$ cat config.mk
export PLATFORM = asap7
export DESIGN_NAME = buzzer_scheduler
export DESIGN_NICKNAME = d
export VERILOG_FILES = /design/src/rtl/buzzer_pkg.sv /design/src/rtl/rr_arbiter.sv /design/src/rtl/buzzer_scheduler.sv
export SDC_FILE = /design/constraint.sdc
export NUM_CORES = 1
export LEC_CHECK = 0
export BUFFER_PORTS_ARGS = -buffer_cell BUFx2_ASAP7_75t_R
export CORE_MARGIN = 1.2
export CORE_UTILIZATION = 64
export CORNER = TC
export DETAILED_ROUTE_END_ITERATION = 10
export GPL_TIMING_DRIVEN = 0
export HOLD_SLACK_MARGIN = 5.0
export PLACE_DENSITY = 0.95
export SETUP_SLACK_MARGIN = 30.0
export SLEW_MARGIN = 40
export SYNTH_ARGS = -nofsm -noshare
export SYNTH_HDL_FRONTEND = slang
export SYNTH_SLANG_ARGS = --single-unit
export TNS_END_PERCENT = 50
$ cat constraint.sdc
# times in ps, capacitances in fF
create_clock -name clk -period 1059 [get_ports clk]
set_input_delay 158.85 -clock clk [delete_from_list [all_inputs] [get_ports clk]]
set_output_delay 158.85 -clock clk [all_outputs]
set_load 1 [all_outputs]
$ cat src/rtl/buzzer_pkg.sv
// Shared types and field widths for the buzzer scheduler and its arbiter.
package buzzer_pkg;

    localparam int NUM_REQ = 4;
    localparam int BEEP_W  = 3;
    localparam int SPEED_W = 2;
    localparam int PTR_W   = 2;

    typedef enum logic [1:0] {
        IDLE = 2'd0,
        ON   = 2'd1,
        OFF  = 2'd2,
        DONE = 2'd3
    } state_t;

    function automatic logic [PTR_W-1:0] onehot_to_idx(input logic [NUM_REQ-1:0] onehot);
        logic [PTR_W-1:0] idx;
        idx = '0;
        for (int i = 0; i < NUM_REQ; i++) begin
            if (onehot[i]) begin
                idx = PTR_W'(i);
            end
        end
        return idx;
    endfunction

endpackage

$ cat src/rtl/rr_arbiter.sv
// Combinational round-robin picker: first requester at or after ptr wins.
module rr_arbiter
    import buzzer_pkg::*;
(
    input  logic [NUM_REQ-1:0] req,
    input  logic [PTR_W-1:0]   ptr,
    output logic [NUM_REQ-1:0] winner
);

    logic [PTR_W-1:0] idx;
    logic             found;

    // The 2-bit index add wraps naturally, giving the circular search order.
    always_comb begin
        winner = '0;
        found  = 1'b0;
        idx    = '0;
        for (int i = 0; i < NUM_REQ; i++) begin
            idx = ptr + PTR_W'(i);
            if (!found && req[idx]) begin
                winner[idx] = 1'b1;
                found       = 1'b1;
            end
        end
    end

endmodule

$ cat src/rtl/buzzer_scheduler.sv
// Shares one active-low buzzer among four requesters, playing each winner's
// beep pattern (count and phase length captured at grant) to completion.
module buzzer_scheduler #(
    parameter int COUNT_MAX = 25000000,
    parameter int NUM_REQ   = 4
) (
    input  logic                 clk,
    input  logic                 rst,
    input  logic [NUM_REQ-1:0]   req,
    input  logic [3*NUM_REQ-1:0] beeps,
    input  logic [2*NUM_REQ-1:0] speed,
    output logic [NUM_REQ-1:0]   grant,
    output logic [NUM_REQ-1:0]   done,
    output logic                 busy,
    output logic                 buzzer
);

    import buzzer_pkg::*;

    localparam int CNT_W = (COUNT_MAX > 1) ? $clog2(COUNT_MAX) : 1;

    state_t             state, state_next;
    logic [CNT_W-1:0]   cnt, cnt_next;
    logic [CNT_W-1:0]   len_m1, len_m1_next;
    logic [BEEP_W-1:0]  beeps_left, beeps_left_next;
    logic [NUM_REQ-1:0] owner, owner_next;
    logic [PTR_W-1:0]   ptr, ptr_next;
    logic [NUM_REQ-1:0] winner;
    logic [PTR_W-1:0]   win_idx;
    logic [BEEP_W-1:0]  win_beeps;
    logic [SPEED_W-1:0] win_speed;

    // Phase length is held as L-1 so the counter never needs to reach COUNT_MAX.
    function automatic logic [CNT_W-1:0] len_minus_one(input logic [SPEED_W-1:0] s);
        int shifted;
        shifted = COUNT_MAX >> s;
        if (shifted <= 1) begin
            return '0;
        end
        return CNT_W'(shifted - 1);
    endfunction

    rr_arbiter u_arbiter (
        .req    (req),
        .ptr    (ptr),
        .winner (winner)
    );

    assign win_idx   = onehot_to_idx(winner);
    assign win_beeps = beeps[win_idx*BEEP_W +: BEEP_W];
    assign win_speed = speed[win_idx*SPEED_W +: SPEED_W];

    always_ff @(posedge clk or posedge rst) begin
        if (rst) begin
            state      <= IDLE;
            cnt        <= '0;
            len_m1     <= '0;
            beeps_left <= '0;
            owner      <= '0;
            ptr        <= '0;
        end else begin
            state      <= state_next;
            cnt        <= cnt_next;
            len_m1     <= len_m1_next;
            beeps_left <= beeps_left_next;
            owner      <= owner_next;
            ptr        <= ptr_next;
        end
    end

    // Outputs decode from registered state only, so reset silences the buzzer at once.
    always_comb begin
        state_next      = state;
        cnt_next        = cnt;
        len_m1_next     = len_m1;
        beeps_left_next = beeps_left;
        owner_next      = owner;
        ptr_next        = ptr;
        buzzer          = 1'b1;
        grant           = '0;
        done            = '0;
        busy            = 1'b0;

        case (state)
            IDLE: begin
                if (|req) begin
                    state_next      = ON;
                    owner_next      = winner;
                    cnt_next        = '0;
                    len_m1_next     = len_minus_one(win_speed);
                    beeps_left_next = (win_beeps == '0) ? BEEP_W'(1) : win_beeps;
                end
            end
            ON: begin
                buzzer = 1'b0;
                grant  = owner;
                busy   = 1'b1;
                if (cnt == len_m1) begin
                    cnt_next   = '0;
                    state_next = OFF;
                end else begin
                    cnt_next = cnt + CNT_W'(1);
                end
            end
            OFF: begin
                grant = owner;
                busy  = 1'b1;
                if (cnt == len_m1) begin
                    cnt_next = '0;
                    if (beeps_left > BEEP_W'(1)) begin
                        beeps_left_next = beeps_left - BEEP_W'(1);
                        state_next      = ON;
                    end else begin
                        state_next = DONE;
                    end
                end else begin
                    cnt_next = cnt + CNT_W'(1);
                end
            end
            DONE: begin
                grant      = owner;
                done       = owner;
                busy       = 1'b1;
                ptr_next   = onehot_to_idx(owner) + PTR_W'(1);
                owner_next = '0;
                state_next = IDLE;
            end
            default: begin
                state_next = IDLE;
            end
        endcase
    end

endmodule
==> results of run 1 <==
## critical path: cells and delay by family, from the launching register on
| family | cells | cell delay (ps) |
|---|---|---|
| buffers and inverters | 2 | 59 |
| flip-flops | 1 | 73 |
| AND/OR/NAND/NOR | 2 | 65 |
## placed cells by master (no fill, tap or decap), types with 3 or more instances in the layout
cell          n
AOI22x1       4
DFFASRHQNx1  48
OR2x2         6
AO22x1        4
OAI21x1      18
OA211x2      23
NAND2x1      11
OR5x1         3
AND2x4        3
AOI21x1       7
XNOR2x2      11
OA22x2        4
OR3x1        16
INVx1        30
BUFx2        48
OA21x2       12
AND2x2       22
AOI211x1      3
OAI22x1       4
TIEHIx1      48
AND4x1        5
XOR2x2       10
AND3x1        9
AO21x1       15
NOR2x1       15
AO221x1       3
AOI221x1      4
OR4x1         8
## logic make-up (layout without fill, tap and decap cells)
kind of cell	count (synthesis)	after routing	share of synthesized area, %
AND/OR/NAND/NOR	105	105	20.96
other	1	48	0.09276
AO/OA/AOI/OAI	106	106	27.61
flip-flops	48	48	38.59
XOR/XNOR	21	21	7.143
buffers and inverters	47	88	5.597
## flip-flops by register name, indices dropped and copies added (netlist names)
signal / count
cnt: 25
len_m1: 12
owner: 4
beeps_left: 3
ptr: 2
state: 2
## area by class of cell
| cell class | instances | area (um2) |
|---|---|---|
| repair buffers | 33 | 2.668 |
| fillers | 333 | 16.93 |
| clock inverters | 1 | 0.07290 |
| tie cells | 48 | 2.100 |
| plain buffers | 15 | 1.225 |
| inverters | 32 | 1.429 |
| flip-flops and latches | 48 | 18.20 |
| clock buffers | 7 | 0.7144 |
| well taps | 62 | 1.808 |
| multi-input cells | 232 | 26.27 |
## metal layers
metal	routed length, um	up-vias	GRT usage, %
M1	-	1303	-
M2	296	1933	19.62
M3	484	244	20.24
M4	98	25	2.367
M5	14	0	1.498
M6	0	0	0
M7	0	-	0
## worst paths after layout
kind / end / depth (start not counted) / startpoint
worst max register to register: cnt[15] / 7 / cnt[3]
max in group asynchronous: len_m1[23] / 3 / rst
worst min register to register: len_m1[4] / 1 / len_m1[4]
worst max-delay path: done[2] / 4 / state[0]
worst min-delay path: len_m1[4] / 1 / len_m1[4]
min in group asynchronous: cnt[0] / 2 / rst
## power groups by stage
stage          Sequential (mW)  Clock (mW)  Combinational, mW
5_1_grt                 0.0754      0.0297              0.138
3_5_place_dp            0.0759           0              0.131
2_1_floorplan           0.0737           0              0.113
3_3_place_gp            0.0755           0              0.128
6_report                0.0746      0.0282              0.132
4_1_cts                 0.0743      0.0283              0.131
## metrics by stage
| step | std cells | utilization (%) | cell area [um2] | power (mW) | hold slack, ps |
|---|---|---|---|---|---|
| 2_1_floorplan | 375 | - | 49.21 | 0.1869 | 57.18 |
| 6_report | 478 | 76.30 | 54.49 | 0.2346 | 60.24 |
| 3_5_place_dp | 470 | 75.19 | 53.70 | 0.2068 | 62.46 |
| 3_3_place_gp | 468 | 74.60 | 53.28 | 0.2035 | 61.08 |
| 4_1_cts | 478 | 76.30 | 54.49 | 0.2338 | 60.05 |
| 5_1_grt | 478 | 76.30 | 54.49 | 0.2430 | 62.98 |
==> flow_metrics.tcl, run 1 <==
set metrics [dict create \
    status "complete, no violations" \
    arrival_ps 256 \
    synth_cell_type_count 40 \
    cts.sink_count 48 \
    placementRows 31 \
    path_common_cell "BUFx2" \
    overflow 0 \
    yosysTopAreaCell "DFFASRHQNx1" \
    slowest_stage "DFFASRHQNx1" \
    critPathCaptureType "primary output" \
    cts_tree "built" \
    synth_commonest_cells "DFFASRHQNx1, INVx1, OA211x2, AND2x2, OAI21x1" \
    clockBufferDepth 2 \
    clk_latency_ps 58 \
    cts_setup_buffers 0 \
    required_ps 900 \
    cts_buffers 5 \
    worstHoldPathType "flop to flop" \
    rsz0062_at_grt "false" \
    dp_slack_ps 611.8 \
    syn2layout_area_growth_pct 15.55 \
    max_freq_mhz 2411 \
    synth.cell_area_um2 47.15 \
    r2r_slack_ps 678 \
    grt_usage_pct 9.064 \
    setup.worst_path.start_class "flop" \
    intPower_mw 0.1332 \
    htreeDepth 2 \
    async_flop_share_pct 100.0 \
    coreArea_um2 71.41 \
    insertedDiodeCount 0 \
    seqPwrFrac_pct 31.8 \
    crit_type "flop to primary output" \
    grt_max_degree 19 \
    maxCapViolCount 0 \
    ir_drop_uv 1310 \
    dieWidth_um 10.98 \
    relSlewSlack_pct 62.10 \
    vias 3505 \
    fin_ws_ps 644.2 \
    start_util_pct 66.03 \
    grt_pass1_wl_mm 1.492 \
    fin_skew_ps 6.991 \
    drt_iter0_drc 149 \
    worstPathCellList "BUFx2 > NOR2x1 > AND2x2 > BUFx2" \
    post-route-drc-count 0 \
    tightest_slew_ps 121.3 \
    final_nets 441 \
    clkTransAtPathRegs_ps 42 \
    fin_crit_ps 414.8 \
    dr.pass1.iters 4 \
    die_area_um2 120.6 \
    synthCells 328 \
    setup_viol 0 \
    synth.avg_cell_area_um2 0.1438 \
    tns_ps 0 \
    slowest_delay_ps 73 \
    ios 36 \
    fin_crit_sh_pct 39.17 \
    switching_power_mw 0.1014 \
    synth.most_common_cell "DFFASRHQNx1" \
    ys_seq_area_share_pct 38.59 \
    hold_violations 0 \
    ys_top_cells_by_area "DFFASRHQNx1, OA211x2, OAI21x1, AND2x2, XNOR2x2" \
    cts_resized 0 \
    crit_fanout 10 \
    cts_root_buffer "BUFx2" \
    via_per_inst 7.333 \
    ctsHoldBuffers 0 \
    place_hpwl_um 712.8 \
    drive_gt1_share_pct 37.26 \
    leakagePower_nw 37.95 \
    slew_viol_final 0 \
    power_density_nw_per_um2 4305 \
    wirelength_um 894 \
    drtAntennaViolNets 0 \
    die_height_um 10.98 \
    grt_pass1_vias 3248 \
    wl_per_cell_um 1.870 \
    p_clk_share_pct 12.0 \
    p_sw_share_pct 43.21 \
    yosysTopAreaCellShare_pct 38.59 \
    gp_congestion 0.5586 \
    combPwrFrac_pct 56.2 \
    ys_warn_count 1 \
    ys_seq_elements 48 \
    synthFlopType "DFFASRHQNx1" \
    port-buffer-count 31 \
]
Power figures use the tool's default switching activity.
==> run 2, diff against run 1 <==
--- a/config.mk
+++ b/config.mk
@@ -7,12 +7,12 @@
 export LEC_CHECK = 0
 export BUFFER_PORTS_ARGS = -buffer_cell BUFx2_ASAP7_75t_R
 export CORE_MARGIN = 1.2
-export CORE_UTILIZATION = 64
+export CORE_UTILIZATION = 60
 export CORNER = TC
 export DETAILED_ROUTE_END_ITERATION = 10
 export GPL_TIMING_DRIVEN = 0
 export HOLD_SLACK_MARGIN = 5.0
-export PLACE_DENSITY = 0.95
+export PLACE_DENSITY = 0.92
 export SETUP_SLACK_MARGIN = 30.0
 export SLEW_MARGIN = 40
 export SYNTH_ARGS = -nofsm -noshare
==> constraint.sdc (replaced) <==
# times in ps, capacitances in fF
create_clock -name clk -period 390 [get_ports clk]
set_input_delay 58.5 -clock clk [delete_from_list [all_inputs] [get_ports clk]]
set_output_delay 58.5 -clock clk [all_outputs]
set_load 1 [all_outputs]
==> run 2 against run 1 <==
Net effect: sequential power rose to 2.7 times the previous value; design area is 0.99% higher; final cell count is 1.5% higher; non-clock buffer count increased by 5; clock skew is 0.86 ps lower; worst setup slack worse by 610 ps; combinational power rose to 2.8 times the previous value; via count grew 0.60%; highest routed layer unchanged.
==> flow_metrics.tcl, run 2 (synthesized netlist as in run 1, its figures left out) <==
set metrics [dict create \
    r2r_slack_ps 33 \
    fillers 356 \
    hold_violations 0 \
    port-buffer-count 31 \
    ctsHoldBuffers 0 \
    critPathCaptureType "flop" \
    regArea_um2 18.20 \
    post-route-drc-count 0 \
    reg2reg_from "state[1]" \
    drtAntennaViolNets 0 \
    insertedDiodeCount 0 \
    leakagePower_nw 39.02 \
    fin_crit_sh_pct 91.44 \
    place_hpwl_um 716.2 \
    ir_drop_uv 3291 \
    relSlewSlack_pct 61.67 \
    syn2layout_area_growth_pct 16.70 \
    required_ps 431 \
    cp-startpoint "state[1]" \
    p_total_mw 0.6423 \
    multi_input_area_um2 26.27 \
    cts_tree "built" \
    start_util_pct 62.00 \
    dr.pass1.iters 4 \
    setup_viol 0 \
    fin_skew_ps 6.131 \
    crit_fanout 10 \
    via_per_inst 7.270 \
    grt_usage_pct 9.110 \
    clkTransAtPathRegs_ps 41 \
    slew_viol_final 0 \
    clk_latency_ps 57 \
    p_sw_share_pct 43.13 \
    highest_layer "M5" \
    intPower_mw 0.3652 \
    crit_end "cnt[19]" \
    tightest_slew_ps 122.7 \
    fin_crit_ps 356.6 \
    cts.sink_count 48 \
    wirelength_um 910 \
    reg_top3 "cnt (25), len_m1 (12), owner (4)" \
    combPwrFrac_pct 56.9 \
    seqPwrFrac_pct 31.2 \
    route.m4.wl_um 91 \
    wl_m2_um 318 \
    overflow 0 \
    maxCapViolCount 0 \
    placementRows 32 \
    dieWidth_um 11.26 \
    switching_power_mw 0.2770 \
    power_density_nw_per_um2 11670 \
    grt_pass1_wl_mm 1.515 \
    grt_max_degree 19 \
    wl_m3_um 478 \
    crit_type "flop to flop" \
    gp_congestion 0.5816 \
    clockBufferDepth 2 \
    coreArea_um2 76.05 \
    p_clk_share_pct 11.9 \
    worstHoldPathType "input pin to asynchronous set/reset pin" \
    rsz0062_at_grt "false" \
    setup.worst_path.start_class "flop" \
    cts_buffers 5 \
    largest_register "cnt" \
    cts_root_buffer "BUFx2" \
    grt_pass1_vias 3268 \
    arrival_ps 398 \
    mostFrequentLayoutCells "DFFASRHQNx1, TIEHIx1, BUFx2" \
    max_freq_mhz 2804 \
    drt_iter0_drc 74 \
    ff2ff_path_depth 9 \
    tns_ps 0 \
    vias 3526 \
    drive_gt1_share_pct 38.00 \
    largest_reg_flops 25 \
    r2r_end "cnt[19]" \
    status "complete, no violations" \
    die_area_um2 126.9 \
    wl_per_cell_um 1.876 \
    final_nets 446 \
    ios 36 \
    htreeDepth 2 \
    die_height_um 11.26 \
    fin_util_pct 72.35 \
]
==> run 2: area by class of cell <==
cell class	count	area share, %
plain buffers	15	2.252
clock buffers	7	1.298
clock inverters	1	0.1325
inverters	32	2.597
multi-input cells	232	47.75
flip-flops and latches	48	33.07
well taps	64	3.392
tie cells	48	3.816
repair buffers	38	5.697
==> run 2: stage by stage <==
step | hold slack [ps] | setup WS [ps] | instance area [um2] | cells
after global placement | 61.14 | 22.33 | 53.33 | 470
after CTS | 10.09 | 30.41 | 54.84 | 483
after detailed placement | 62.37 | 21.02 | 53.79 | 472
after global routing | 8.725 | 29.22 | 55.02 | 485
final | 9.369 | 33.37 | 55.02 | 485
after floorplan | 57.18 | 36.25 | 49.21 | 375
==> run 2: power by group through the flow <==
stage | combinational, mW | clock [mW] | sequential, mW
global placement | 0.348 | 0 | 0.205
finish | 0.366 | 0.0764 | 0.200
CTS | 0.363 | 0.0766 | 0.200
global route | 0.383 | 0.0803 | 0.202
floorplan | 0.307 | 0 | 0.200
detailed placement | 0.356 | 0 | 0.206
==> run 2: worst min path at each step <==
stage	cells past startpoint	to	slack, ps
final	2	cnt[6]	9
after global routing	2	cnt[9]	9
after CTS	2	cnt[6]	10
after detailed placement	1	len_m1[16]	62
after global placement	1	len_m1[16]	61
after floorplan	1	len_m1[16]	57
==> run 2: routing by layer <==
metal / track usage (%) / vias to the layer above
M4: 2.344 / 22
M2: 19.44 / 1941
M7: 0 / -
M1: - / 1313
M3: 20.13 / 250
M6: 0 / 0
M5: 2.096 / 0
==> run 2: critical path: stages, from the launching register on <==
cell	delay, ps
DFFASRHQNx1	67
BUFx4f	29
AND2x4	27
INVx2	20
OAI21x1	22
OR4x1	44
BUFx6f	23
OR4x1	48
XOR2x2	39
AND2x4	18
==> run 2: repair_timing <==
| item | CTS | global route |
|---|---|---|
| endpoints found under the setup margin | 6 | 2 |
| pin swaps | 0 | 1 |
| setup buffers | 3 | 2 |
| gates resized for setup | 0 | 1 |
==> run 3, diff against run 2 <==
--- a/config.mk
+++ b/config.mk
@@ -5,14 +5,15 @@
 export SDC_FILE = /design/constraint.sdc
 export NUM_CORES = 1
 export LEC_CHECK = 0
+export ABC_AREA = 1
 export BUFFER_PORTS_ARGS = -buffer_cell BUFx2_ASAP7_75t_R
 export CORE_MARGIN = 1.2
-export CORE_UTILIZATION = 60
+export CORE_UTILIZATION = 61
 export CORNER = TC
 export DETAILED_ROUTE_END_ITERATION = 10
 export GPL_TIMING_DRIVEN = 0
 export HOLD_SLACK_MARGIN = 5.0
-export PLACE_DENSITY = 0.92
+export PLACE_DENSITY = 0.93
 export SETUP_SLACK_MARGIN = 30.0
 export SLEW_MARGIN = 40
 export SYNTH_ARGS = -nofsm -noshare
==> run 3 against run 2 <==
Net effect: the run now ends with setup timing unresolved; worst setup slack worse by 71 ps; sequential power is 4% higher; synthesized cell count is 36% higher.
==> flow_metrics.tcl, run 3 <==
set metrics [dict create \
    dp_slack_ps -39.54 \
    leakagePower_nw 51.24 \
    die_area_um2 150.0 \
    grt_usage_pct 10.16 \
    relSlewSlack_pct 74.66 \
    gp_congestion 0.5847 \
    critPathCaptureType "flop" \
    ys_warn_count 1 \
    fin_cells 640 \
    grt_max_degree 21 \
    required_ps 430 \
    cts_tree "built" \
    ir_drop_uv 5293 \
    wl_per_cell_um 2.083 \
    slew_viol_final 0 \
    yosysTopAreaCellShare_pct 30.77 \
    switching_power_mw 0.6345 \
    yosysTopAreaCell "DFFASRHQNx1" \
    cts_root_buffer "BUFx2" \
    rsz0062_at_grt "true" \
    clockBufferDepth 2 \
    fin_crit_sh_pct 109.7 \
    dr.pass1.iters 4 \
    dieWidth_um 12.25 \
    reg_top3 "cnt (25), len_m1 (12), owner (4)" \
    setup_viol 14 \
    power_density_nw_per_um2 17340 \
    synthAdderAreaFrac_pct 0 \
    synth_compound_area_share_pct 16.27 \
    mostFrequentLayoutCells "NAND2x1, DFFASRHQNx1, TIEHIx1" \
    p_total_mw 1.227 \
    post-route-drc-count 0 \
    placementRows 35 \
    clkTransAtPathRegs_ps 43 \
    postLayoutCellArea_um2 70.80 \
    synth-xor-area-share_pct 6.534 \
    drive_gt1_share_pct 32.98 \
    arrival_ps 468 \
    synthCells 446 \
    worstHoldPathType "input pin to asynchronous set/reset pin" \
    synthFlopType "DFFASRHQNx1" \
    async_flop_share_pct 100.0 \
    fin_util_pct 76.65 \
    grt_pass1_wl_mm 1.996 \
    clk_latency_ps 58 \
    ff2ff_path_depth 17 \
    ys_top_cells_by_area "DFFASRHQNx1, NAND2x1, NOR2x1, OAI21x1, XNOR2x2" \
    insertedDiodeCount 0 \
    grt_pass1_vias 4149 \
    placed_area_um2 66.02 \
    drt_iter0_drc 66 \
    synth_cell_type_count 40 \
    r2r_slack_ps -38 \
    wirelength_mm 1.333 \
    ys_seq_area_share_pct 30.77 \
    synth_simple_gate_area_share_pct 39.00 \
    coreArea_um2 92.36 \
    final_nets 596 \
    seqPwrFrac_pct 16.9 \
    placed_cells 597 \
    vias 4518 \
    p_sw_share_pct 51.70 \
    syn2layout_area_growth_pct 19.72 \
    cts.sink_count 48 \
    crit_type "flop to flop" \
    ys_seq_elements 48 \
    drtAntennaViolNets 0 \
    port-buffer-count 32 \
    via_per_inst 7.059 \
    violations "setup timing" \
    combPwrFrac_pct 78.0 \
    maxCapViolCount 0 \
    setup.worst_path.start_class "flop" \
    final_common_cell "NAND2x1" \
    synth_commonest_cells "NAND2x1, DFFASRHQNx1, NOR2x1, INVx1, OAI21x1" \
    intPower_mw 0.5928 \
    r2r_end "beeps_left[0]" \
    synth_comb_area_leader "simple AND/OR/NAND/NOR gates" \
    tightest_slew_ps 81.08 \
    largest_reg_flops 25 \
    status "finished, violations left" \
    hold_slack_ps 22.38 \
    largest_register "cnt" \
    fin_crit_ps 428.0 \
    htreeDepth 2 \
    crit_fanout 8 \
    place_hpwl_um 864.6 \
    die_height_um 12.25 \
    cp-startpoint "ptr[0]" \
    fin_skew_ps 6.614 \
    synth.most_common_cell "NAND2x1" \
    ios 36 \
    hold_violations 0 \
    fin_ws_ps -38.00 \
    p_clk_share_pct 5.0 \
    reg2reg_from "ptr[0]" \
    synth.avg_cell_area_um2 0.1326 \
    start_util_pct 64.02 \
    crit_end "beeps_left[0]" \
    max_freq_mhz 2336 \
    tns_ps -380.7 \
    overflow 0 \
    synth.cell_area_um2 59.14 \
    cts_buffers 5 \
]
-- run 3: cell types whose count changed in the layout (fill, tap and decap cells not counted), moves of 8 or more --
cell / delta
OA211x2: -22
NAND3x1: +11
INVx1: +9
NAND2x1: +41
NOR2x1: +29
XNOR2x2: +8
AND3x1: +14
NAND2x2: +11
BUFx3: +24
AOI21x1: +15
NOR2x2: +10
OAI21x1: +10
-- run 3: kinds of logic (layout without fill, tap and decap cells) --
| kind of cell | count (synthesis) | in the layout |
|---|---|---|
| other | 1 | 48 |
| DFF | 48 | 48 |
| and+or+nand+nor | 221 | 221 |
| AOI/OAI and AO/OA | 86 | 86 |
| buffers and inverters | 66 | 143 |
| xor gates and xnor gates | 24 | 24 |
-- run 3: how the worst min path moves through the flow --
stage	startpoint	end	slack, ps	depth (start not counted)
6_report	rst	cnt[6]	22	3
5_1_grt	rst	cnt[6]	20	3
4_1_cts	rst	len_m1[19]	6	2
3_5_place_dp	len_m1[15]	len_m1[15]	60	1
3_3_place_gp	cnt[1]	cnt[1]	59	1
2_1_floorplan	len_m1[15]	len_m1[15]	57	1
-- run 3: cell type report --
cell class                      count  area [um2]
Multi-Input combinational cell    331       37.35
Fill cell                         370       21.56
Sequential cell                    48       18.20
Timing Repair Buffer               70       6.211
Inverter                           50       2.508
Tie cell                           48       2.100
Tap cell                           70       2.041
Buffer                             16       1.881
Clock buffer                        5      0.3645
Clock inverter                      2      0.1458
-- run 3: what timing repair did --
item / CTS / global route
pin swaps: 27 / 12
setup endpoints to repair: 31 / 21
resized for setup: 12 / 6
cloned: 1 / 0
setup buffers: 24 / 10
hold endpoints to repair: 0 / 4
hold buffers: 0 / 1
-- run 3: critical path, cell delays in order (launching register included) --
cell and delay (ps):
DFFASRHQNx1 72, BUFx12 35, INVx8 9, BUFx12f 18, NOR3x2 16, NOR2x2 22
INVx2 13, NOR2x2 22, NAND3x2 19, INVx2 15, NOR2x2 20, NAND2x2 35
BUFx6f 27, BUFx3 18, OAI21x1 12, NAND2x1 16, AOI21x1 14, OAI21x1 14
-- run 3: per-layer routing --
metal | vias up | wire length [um] | part of all wire [%] | global-route usage, %
M1 | 1663 | - | - | -
M7 | - | 0 | 0 | 0
M3 | 350 | 741 | 56 | 22.83
M5 | 0 | 48 | 3.6 | 2.084
M4 | 51 | 132 | 9.9 | 2.448
M2 | 2454 | 411 | 31 | 21.55
M6 | 0 | 0 | 0 | 0
-- run 3: power groups by stage --
stage | Sequential (mW) | Clock (mW) | Combinational [mW]
finish | 0.208 | 0.0618 | 0.958
global route | 0.210 | 0.0652 | 0.987
CTS | 0.207 | 0.0617 | 0.883
detailed placement | 0.212 | 0 | 0.760
global placement | 0.211 | 0 | 0.745
floorplan | 0.205 | 0 | 0.685
